--- src/rtl/uart_pkg.sv ---
// Shared definitions for the oversampling UART blocks: parity modes, receiver
// FSM encoding and the oversample divider calculation.
package uart_pkg;

   localparam int unsigned P_NONE  = 0;
   localparam int unsigned P_ODD   = 1;
   localparam int unsigned P_EVE   = 2;
   localparam int unsigned P_MARK  = 3;
   localparam int unsigned P_SPACE = 4;

   typedef enum logic [2:0] {
      IDLE     = 3'd0,
      START    = 3'd1,
      DATA     = 3'd2,
      PARITY   = 3'd3,
      STOP     = 3'd4,
      DELIVER  = 3'd5,
      BRK_WAIT = 3'd6
   } state_t;

   // Clocks per oversample tick, never below 1.
   function automatic int unsigned calc_div(input int unsigned clk_freq,
                                            input int unsigned baud_rate,
                                            input int unsigned oversample);
      int unsigned div;
      div = clk_freq / (baud_rate * oversample);
      return (div == 0) ? 1 : div;
   endfunction

endpackage

--- src/rtl/uart_os_tick.sv ---
// Free-running oversample tick: a one-cycle pulse every DIV clocks.
module uart_os_tick
   import uart_pkg::*;
#(
   parameter int unsigned CLK_FREQ   = 50_000_000,
   parameter int unsigned BAUD_RATE  = 9600,
   parameter int unsigned OVERSAMPLE = 16
) (
   input  logic iClk,
   input  logic iRst,
   output logic oTick
);

   localparam int unsigned DIV = calc_div(CLK_FREQ, BAUD_RATE, OVERSAMPLE);
   localparam int unsigned CW  = (DIV > 1) ? $clog2(DIV) : 1;

   logic [CW-1:0] cnt_q;

   always_ff @(posedge iClk) begin
      if (iRst) begin
         cnt_q <= '0;
      end else if (cnt_q == CW'(DIV - 1)) begin
         cnt_q <= '0;
      end else begin
         cnt_q <= cnt_q + CW'(1);
      end
   end

   assign oTick = (cnt_q == CW'(DIV - 1));

endmodule

--- src/rtl/uart_rx_os.sv ---
// Oversampling UART receiver with mid-bit sampling, parity/framing/overrun/break
// detection and a ready/valid output holding one word.
module uart_rx_os
   import uart_pkg::*;
#(
   parameter int unsigned CLK_FREQ    = 50_000_000,
   parameter int unsigned BAUD_RATE   = 9600,
   parameter int unsigned OVERSAMPLE  = 16,
   parameter int unsigned DATA_BITS   = 8,
   parameter int unsigned PARITY_TYPE = 0,
   parameter int unsigned STOP_BITS   = 1
) (
   input  logic                 iClk,
   input  logic                 iRst,
   input  logic                 iRx,
   input  logic                 iReady,
   output logic [DATA_BITS-1:0] oData,
   output logic                 oValid,
   output logic                 oPar_err,
   output logic                 oFrame_err,
   output logic                 oOverrun,
   output logic                 oBreak,
   output logic                 oBusy
);

   localparam int unsigned OSW = $clog2(OVERSAMPLE);
   localparam int unsigned BW  = $clog2(DATA_BITS);

   logic                 os_tick;
   logic                 rx_meta_q, rx_s;
   state_t               state_q, state_d;
   logic [OSW-1:0]       os_cnt_q, os_cnt_d;
   logic [BW-1:0]        bit_idx_q, bit_idx_d;
   logic                 stop_idx_q, stop_idx_d;
   logic [DATA_BITS-1:0] shift_q, shift_d;
   logic                 par_err_q, par_err_d, frm_err_q, frm_err_d;
   logic                 par_bit_q, par_bit_d, stop0_q, stop0_d;
   logic [DATA_BITS-1:0] data_q, data_d;
   logic                 valid_q, valid_d, pe_out_q, pe_out_d, fe_out_q, fe_out_d;
   logic                 overrun_q, overrun_d, break_q, break_d;
   logic                 exp_par, is_brk, at_mid, at_last;

   uart_os_tick #(
      .CLK_FREQ  (CLK_FREQ),
      .BAUD_RATE (BAUD_RATE),
      .OVERSAMPLE(OVERSAMPLE)
   ) u_tick (
      .iClk (iClk),
      .iRst (iRst),
      .oTick(os_tick)
   );

   always_comb begin
      exp_par = 1'b0;
      case (PARITY_TYPE)
         P_ODD:   exp_par = ~^shift_q;
         P_EVE:   exp_par = ^shift_q;
         P_MARK:  exp_par = 1'b1;
         default: exp_par = 1'b0;
      endcase
   end

   assign at_mid  = os_tick && (os_cnt_q == OSW'(OVERSAMPLE / 2 - 1));
   assign at_last = os_tick && (os_cnt_q == OSW'(OVERSAMPLE - 1));
   assign is_brk  = (shift_q == '0) && ((PARITY_TYPE == P_NONE) || !par_bit_q) && !stop0_q;

   always_comb begin
      state_d    = state_q;
      os_cnt_d   = os_cnt_q;
      bit_idx_d  = bit_idx_q;
      stop_idx_d = stop_idx_q;
      shift_d    = shift_q;
      par_err_d  = par_err_q;
      frm_err_d  = frm_err_q;
      par_bit_d  = par_bit_q;
      stop0_d    = stop0_q;
      data_d     = data_q;
      valid_d    = valid_q;
      pe_out_d   = pe_out_q;
      fe_out_d   = fe_out_q;
      overrun_d  = 1'b0;
      break_d    = 1'b0;

      if (valid_q && iReady) valid_d = 1'b0;

      unique case (state_q)
         IDLE: begin
            if (!rx_s) begin
               state_d  = START;
               os_cnt_d = '0;
            end
         end
         START: begin
            if (at_mid) begin
               os_cnt_d   = '0;
               bit_idx_d  = '0;
               stop_idx_d = 1'b0;
               par_err_d  = 1'b0;
               frm_err_d  = 1'b0;
               par_bit_d  = 1'b0;
               state_d    = rx_s ? IDLE : DATA;
            end else if (os_tick) begin
               os_cnt_d = os_cnt_q + OSW'(1);
            end
         end
         DATA: begin
            if (at_last) begin
               os_cnt_d           = '0;
               shift_d[bit_idx_q] = rx_s;
               if (bit_idx_q == BW'(DATA_BITS - 1)) begin
                  state_d = (PARITY_TYPE != P_NONE) ? PARITY : STOP;
               end else begin
                  bit_idx_d = bit_idx_q + BW'(1);
               end
            end else if (os_tick) begin
               os_cnt_d = os_cnt_q + OSW'(1);
            end
         end
         PARITY: begin
            if (at_last) begin
               os_cnt_d  = '0;
               par_bit_d = rx_s;
               par_err_d = (rx_s != exp_par);
               state_d   = STOP;
            end else if (os_tick) begin
               os_cnt_d = os_cnt_q + OSW'(1);
            end
         end
         STOP: begin
            if (at_last) begin
               os_cnt_d = '0;
               if (!rx_s) frm_err_d = 1'b1;
               if (!stop_idx_q) stop0_d = rx_s;
               if (stop_idx_q == 1'(STOP_BITS - 1)) state_d = DELIVER;
               else stop_idx_d = 1'b1;
            end else if (os_tick) begin
               os_cnt_d = os_cnt_q + OSW'(1);
            end
         end
         DELIVER: begin
            os_cnt_d = '0;
            state_d  = IDLE;
            if (is_brk) begin
               break_d = 1'b1;
               state_d = BRK_WAIT;
            end else if (!valid_q || iReady) begin
               data_d   = shift_q;
               pe_out_d = par_err_q;
               fe_out_d = frm_err_q;
               valid_d  = 1'b1;
            end else begin
               overrun_d = 1'b1;
            end
         end
         BRK_WAIT: begin
            // Any low sample restarts the one-bit idle requirement.
            if (!rx_s) begin
               os_cnt_d = '0;
            end else if (at_last) begin
               os_cnt_d = '0;
               state_d  = IDLE;
            end else if (os_tick) begin
               os_cnt_d = os_cnt_q + OSW'(1);
            end
         end
         default: begin
            state_d  = IDLE;
            os_cnt_d = '0;
         end
      endcase
   end

   always_ff @(posedge iClk) begin
      if (iRst) begin
         rx_meta_q  <= 1'b1;
         rx_s       <= 1'b1;
         state_q    <= IDLE;
         os_cnt_q   <= '0;
         bit_idx_q  <= '0;
         stop_idx_q <= 1'b0;
         shift_q    <= '0;
         par_err_q  <= 1'b0;
         frm_err_q  <= 1'b0;
         par_bit_q  <= 1'b0;
         stop0_q    <= 1'b0;
         data_q     <= '0;
         valid_q    <= 1'b0;
         pe_out_q   <= 1'b0;
         fe_out_q   <= 1'b0;
         overrun_q  <= 1'b0;
         break_q    <= 1'b0;
      end else begin
         rx_meta_q  <= iRx;
         rx_s       <= rx_meta_q;
         state_q    <= state_d;
         os_cnt_q   <= os_cnt_d;
         bit_idx_q  <= bit_idx_d;
         stop_idx_q <= stop_idx_d;
         shift_q    <= shift_d;
         par_err_q  <= par_err_d;
         frm_err_q  <= frm_err_d;
         par_bit_q  <= par_bit_d;
         stop0_q    <= stop0_d;
         data_q     <= data_d;
         valid_q    <= valid_d;
         pe_out_q   <= pe_out_d;
         fe_out_q   <= fe_out_d;
         overrun_q  <= overrun_d;
         break_q    <= break_d;
      end
   end

   assign oData      = data_q;
   assign oValid     = valid_q;
   assign oPar_err   = pe_out_q;
   assign oFrame_err = fe_out_q;
   assign oOverrun   = overrun_q;
   assign oBreak     = break_q;
   assign oBusy      = (state_q != IDLE);

endmodule

--- config.mk ---
export PLATFORM = asap7
export DESIGN_NAME = uart_rx_os
export DESIGN_NICKNAME = d
export VERILOG_FILES = /design/src/rtl/uart_pkg.sv /design/src/rtl/uart_os_tick.sv /design/src/rtl/uart_rx_os.sv
export SDC_FILE = /design/constraint.sdc
export NUM_CORES = 1
export LEC_CHECK = 0
export ABC_AREA = 1
export BUFFER_PORTS_ARGS = -buffer_cell BUFx2_ASAP7_75t_R
export CAP_MARGIN = 20
export CELL_PAD_IN_SITES_DETAIL_PLACEMENT = 0
export CELL_PAD_IN_SITES_GLOBAL_PLACEMENT = 1
export CORE_MARGIN = 1
export CORE_UTILIZATION = 48
export CORNER = TC
export DETAILED_ROUTE_END_ITERATION = 8
export GPL_TIMING_DRIVEN = 0
export HOLD_SLACK_MARGIN = 15.0
export PLACE_DENSITY_LB_ADDON = 0.15
export REMOVE_ABC_BUFFERS = 1
export SLEW_MARGIN = 30
export SYNTH_ARGS = -nofsm -noshare
export SYNTH_HDL_FRONTEND = slang
export SYNTH_SLANG_ARGS = --single-unit
--- constraint.sdc ---
# times in ps, capacitances in fF
create_clock -name iClk -period 290 [get_ports iClk]
set_input_delay 58 -clock iClk [delete_from_list [all_inputs] [get_ports iClk]]
set_output_delay 58 -clock iClk [all_outputs]
set_load 5 [all_outputs]
## Word-level counts from Yosys, hierarchy flattened

Cells that the tools add are included.

| storage, ports and cells | value |
|---|---|
| bits in registers | 46 |
| output and inout port bits | 14 |
| input bits | 4 |

| operators by class | value |
|---|---|
| reduce and logical (&&, ||, !) cells | 26 |
| eq/ne operators | 21 |
| $add $sub $neg | 3 |
| magnitude comparators | 2 |
| bitwise operators | 3 |
| muxes and demuxes | 40 |

Operators with widths:

| cell | number |
|---|---|
| $mux W3 | 13 |
| $ne A2 B2 Y1 const B | 11 |
| $pmux W3 S7 | 1 |
| $mux W4 | 5 |
| $pmux W4 S4 | 1 |
| $mux W1 | 13 |
| $eq A3 B3 Y1 const B | 4 |
| $reduce_and A3 Y1 | 4 |
| $add A9 B1 Y9 const B | 1 |
| $eq A9 B9 Y1 const B | 1 |
| $reduce_and A9 Y1 | 1 |
| $bwmux W8 | 1 |
| $logic_not A8 Y1 | 1 |
| $reduce_and A4 Y1 | 2 |
| $eq A3 B2 Y1 const B | 2 |
| $pmux W1 S2 | 3 |
| $pmux W3 S2 | 1 |
| $reduce_bool A2 Y1 | 3 |
| $reduce_or A3 Y1 | 2 |
| $logic_and A1 B1 Y1 | 5 |
| $add A4 B1 Y4 const B | 1 |
| $eq A4 B3 Y1 const B | 1 |
| $eq A4 B4 Y1 const B | 1 |
| $lt A3 B4 Y1 const B | 1 |
| 12 further kinds | 16 |

## Depth between registers and ports, before layout

| depth | value |
|---|---|
| depth in word-level cells | 5 |
| gate-level depth with buffers | 10 |

## Hierarchy

A second synthesis with hierarchy kept.

| second synthesis, totals | value |
|---|---|
| cell total of the unflattened synthesis | 308 |
| area, all modules | 39.031 sq um |

Modules (own cells, without submodules):

| module | cells each | area each (sq um) | times used |
|---|---|---|---|
| uart_rx_os | 255 | 32.193 | 1 |
| uart_os_tick | 53 | 6.838 | 1 |

## Worst setup path before layout

OpenSTA, ideal clock, no wires.

| path | value |
|---|---|
| path type | register to register |
| start | register state_q[1] |
| end | register state_q[2] |
| arrival | 243.2 ps |
| path buffers | 1 |
| period minus slack after synthesis | 264.7 ps |
| stages on the path, launching flop included | 10 |
| path slack | 25.3 ps |
| cells stage by stage | DFFHQNx1 -> INVx3 -> AND3x1 -> BUFx6f -> NAND2x1 -> NAND3x1 -> AOI21x1 -> INVx2 -> OAI21x1 -> AOI21x1 |

| on the way | value |
|---|---|
| cells in the longest elaborated chain, start to end | 3 |
| elaborated cells between the ends (all ways) | 18 |
| classes of those cells | 15 x eq/ne; 1 x mux; 2 x reduce/logical |

Ends and longest elaborated chain:

| what | line | source |
|---|---|---|
| start, declared | uart_rx_os.sv:31 | `state_t state_q, state_d;` |
| start signal, assigned | uart_rx_os.sv:195 | `state_q <= state_d;` |
| $eq A3 B2 Y1, or another cell as far along | uart_rx_os.sv:86 | `unique case (state_q)` |
| $ne A2 B2 Y1 (no source line) | - |  |
| $reduce_and A9 Y1 (no source line) | - |  |

Several ways; a longest one is shown, not always the timed one.
A chain may end at the register's enable or synchronous reset.

## Worst setup path in the final report

| path | value |
|---|---|
| start | register state_q[1] |
| end | output oBusy |

| on the way | value |
|---|---|
| cells in the longest elaborated chain, start to end | 1 |

Ends and longest elaborated chain:

| what | line | source |
|---|---|---|
| $reduce_bool A3 Y1 | uart_rx_os.sv:219 | `assign oBusy = (state_q != IDLE);` |
| end, declared | uart_rx_os.sv:23 | `output logic oBusy` |

Every way passes these cells.

==> metrics.md <==
| Metric | Value |
|---|---|
| Die ar. | 115 um^2 |
| Final #Nets | 326 |
| Pin count of the biggest net entering global routing | 30 |
| Final TNS setup | 0 ps |
| Worst skew pair latency | 56 ps |
| Cells after Synth | 295 |
| Number of register bits inferred by synthesis | 45 |
| CP required | 232 ps |
| Clock Tree Root | BUFx2 |
| CTS tree | built |
| Max Slew Vio Count | 0 |
| Drt first pass iters | 2 |
| Most frequent cell after synthesis | INVx1 |
| Number of global-route vias before repair | 2072 |
| DIE WIDTH | 10.7 um |
| Clock sinks | 45 |
| Distinct cells, synth | 33 |
| Routed Antenna Nets | 0 |
| Site Rows | 32 |
| DRC | 0 |
| Mapped Area | 36.6 um^2 |
| Yosys top cell by area | DFFHQNx1 |
| WL M2 | 233 um |
| First-pass GRT wire length | 893 um |
| Wire length on M4 | 32 um |
| Status | finished clean |
| Antenna diodes | 0 |
| LEAKAGE | 0.0380 uW |
| Worst slew margin | 43.2% |
| Worst R2R End | bit_idx_q[1] |
| Total GRT Usage | 5.99% |
| Fmax achieved | 3.58 GHz |
| Worst Clk Skew | 5.56 ps |
| Worst setup margin | 10.8 ps |
| Die height | 10.7 um |
| Sequential element share of the synthesized area | 35.9% |
| Worst hold stages | 3 |
| Top post-synthesis cells by area | DFFHQNx1 (36%), AOI21x1 (8.9%), NAND3x1 (7.5%) |
| Worst R2R Path Depth | 8 |
| R2r startpoint | state_q[0] |
| Core area | 75.1 um^2 |
| Share of layout cells above drive strength 1 | 27.6% |
| Num CTS Buffers | 5 |
| CP max-delay cell | DFFHQNx2 |
| Max-Cap Viols | 0 |
| DRT Wirelength | 537 um |
| Post-synth top cells | INVx1 (54), DFFHQNx1 (45), AOI21x1 (28) |
| Initial Util | 48.7% |
| Setup CP Type | reg2out |
| Worst slew pin tran | 182 ps |
| WL/cell | 1.39 um |
| Total number of vias | 2197 |
| Post-layout minimum cycle time | 279 ps |
| Yosys top cell area share | 35.9% |
| PortBufs | 17 |
| Crit Path Max Fanout | 4 |
| Setup crit end kind | output pin |
| Hold Fails Final Rpt | 0 |
| CTS Buffer Depth | 2 |
| RSZ-0062 raised after global routing | false |
| Hold Crit Endpoint | oOverrun |
| Max incr delay on CP | 83 ps |
| Synth async-reset ratio | 0% |
| P per Cell Area | 9400 mW/mm^2 |
| M3 wire len | 260 um |
| HP Class | in2reg |
| Vias per std cell | 5.68 |
| Startpoint Class | flip-flop |
| Final GP Congestion | 0.508 |
| Final setup violation count | 0 |
| H-tree depth | 2 |
| Syn-to-layout area delta | 12.6% |
| Data arrival, critical path | 221 ps |
| YS warnings | 1 |
| Post-DP HPWL | 399 um |
| Post-place setup slack | -26.4 ps |
| GRT Residual Overflow | 0 |
| Clk slew on worst S/H paths | 43 ps |
| R2R setup slack | 13 ps |
| Fin crit share | 96.3% |
| Most used DFF post-synth | DFFHQNx1 |
| # IOs | 18 |
| HP Start | iReady |
| Drt initial violations | 71 |
| Syn avg cell area | 0.124 um^2 |
| VDD IR-drop max | 2480 uV |
| Crit-path cells | NAND2x2 -> INVx1 -> NAND2x1 -> BUFx3 |
## logic make-up (layout without fill, tap and decap cells)
group / after synthesis / count (layout) / synth area share (%)
and+or+nand+nor: 109 / 109 / 31.8
buffers and inverters: 69 / 97 / 9.84
AOI/OAI and AO/OA: 68 / 68 / 20.7
DFF: 45 / 45 / 35.9
xor gates and xnor gates: 4 / 4 / 1.75
## worst max path at each step
stage,from,endpoint,slack [ps],cells past startpoint
detailed placement,state_q[2],oData[0],-26,5
global route,bit_idx_q[0],state_q[0],2,8
floorplan,state_q[2],oData[0],2,5
CTS,state_q[0],oBusy,0.8,4
global placement,state_q[2],oData[0],-25,5
finish,state_q[1],oBusy,11,4
## cell type report
cell class	count	area (um^2)
timing repair buffer	28	2.26
inverter	61	2.87
sequential	45	13.2
fill	400	33.9
tap	64	1.87
clock buffer	8	0.948
multi-input combinational	181	20.1
## per-stage QoR
stage / cell area (um^2) / std cells / power, uW / util (%) / hold WS, ps
final: 41.2 / 387 / 387 / 54.9 / 28.2
after global routing: 41.2 / 387 / 398 / 54.9 / 27.0
after CTS: 40.3 / 378 / 378 / 53.7 / 16.0
after detailed placement: 38.9 / 368 / 264 / 51.8 / 46.4
after global placement: 38.9 / 368 / 264 / 51.8 / 45.8
after floorplan: 35.8 / 287 / 253 / - / 45.7
## worst max-delay path: cells and delay by family, from the launching register on
family        cells  cell delay [ps]
buf+inv           2               44
flops             1               83
simple gates      2               37
## flip-flops by register name, summed over array words and instances (netlist names)
signal,cells
shift_q,8
bit_idx_q,3
oFrame_err,1
state_q,3
oValid,1
oData,8
oOverrun,1
stop0_q,1
u_tick.cnt_q,9
frm_err_q,1
os_cnt_q,4
rx_meta_q,1
oBreak,1
oPar_err,1
par_err_q,1
rx_s,1
## power by group
| group | total [uW] | internal [uW] | switching, uW | leakage (uW) |
|---|---|---|---|---|
| clock network | 118 | 58.4 | 59.8 | 0.00119 |
| logic | 79.4 | 31.5 | 47.8 | 0.0267 |
| registers | 190 | 186 | 4.15 | 0.0100 |
| total | 387 | 275 | 112 | 0.0380 |
## cells in the final DEF (no fill, tap or decap), types with 3 or more instances in the layout
cell | netlist | routed
NAND2x2 | 4 | 5
BUFx3 | 1 | 10
OA21x2 | 15 | 15
NAND3x1 | 17 | 17
NAND2x1 | 19 | 18
XOR2x2 | 3 | 3
AOI21x1 | 28 | 28
AND2x2 | 7 | 7
OAI21x1 | 16 | 16
INVx2 | 4 | 5
AO21x1 | 6 | 6
INVx1 | 54 | 53
AND3x1 | 20 | 19
DFFHQNx1 | 45 | 42
OR3x1 | 4 | 4
NOR2x1 | 26 | 25
NOR2x2 | 3 | 4
DFFHQNx2 | 0 | 3
BUFx2 | 5 | 24
## metal layers
metal,vias to the layer above,share of wire [%],track usage [%]
M1,989,-,-
M2,1146,43,14.2
M3,53,48,11.7
M4,9,6.0,2.04
M5,0,1.9,1.30
M6,0,0,0
M7,-,0,0
## repair_timing
| item | in CTS | in global routing |
|---|---|---|
| hold endpoints to repair | 0 | 1 |
| pin swaps | 0 | 1 |
| setup buffers | 2 | 8 |
| setup endpoints to repair | 16 | 7 |
| resized for setup | 6 | 3 |
| hold buffers | 0 | 1 |
(Power assumes the default switching activity.)
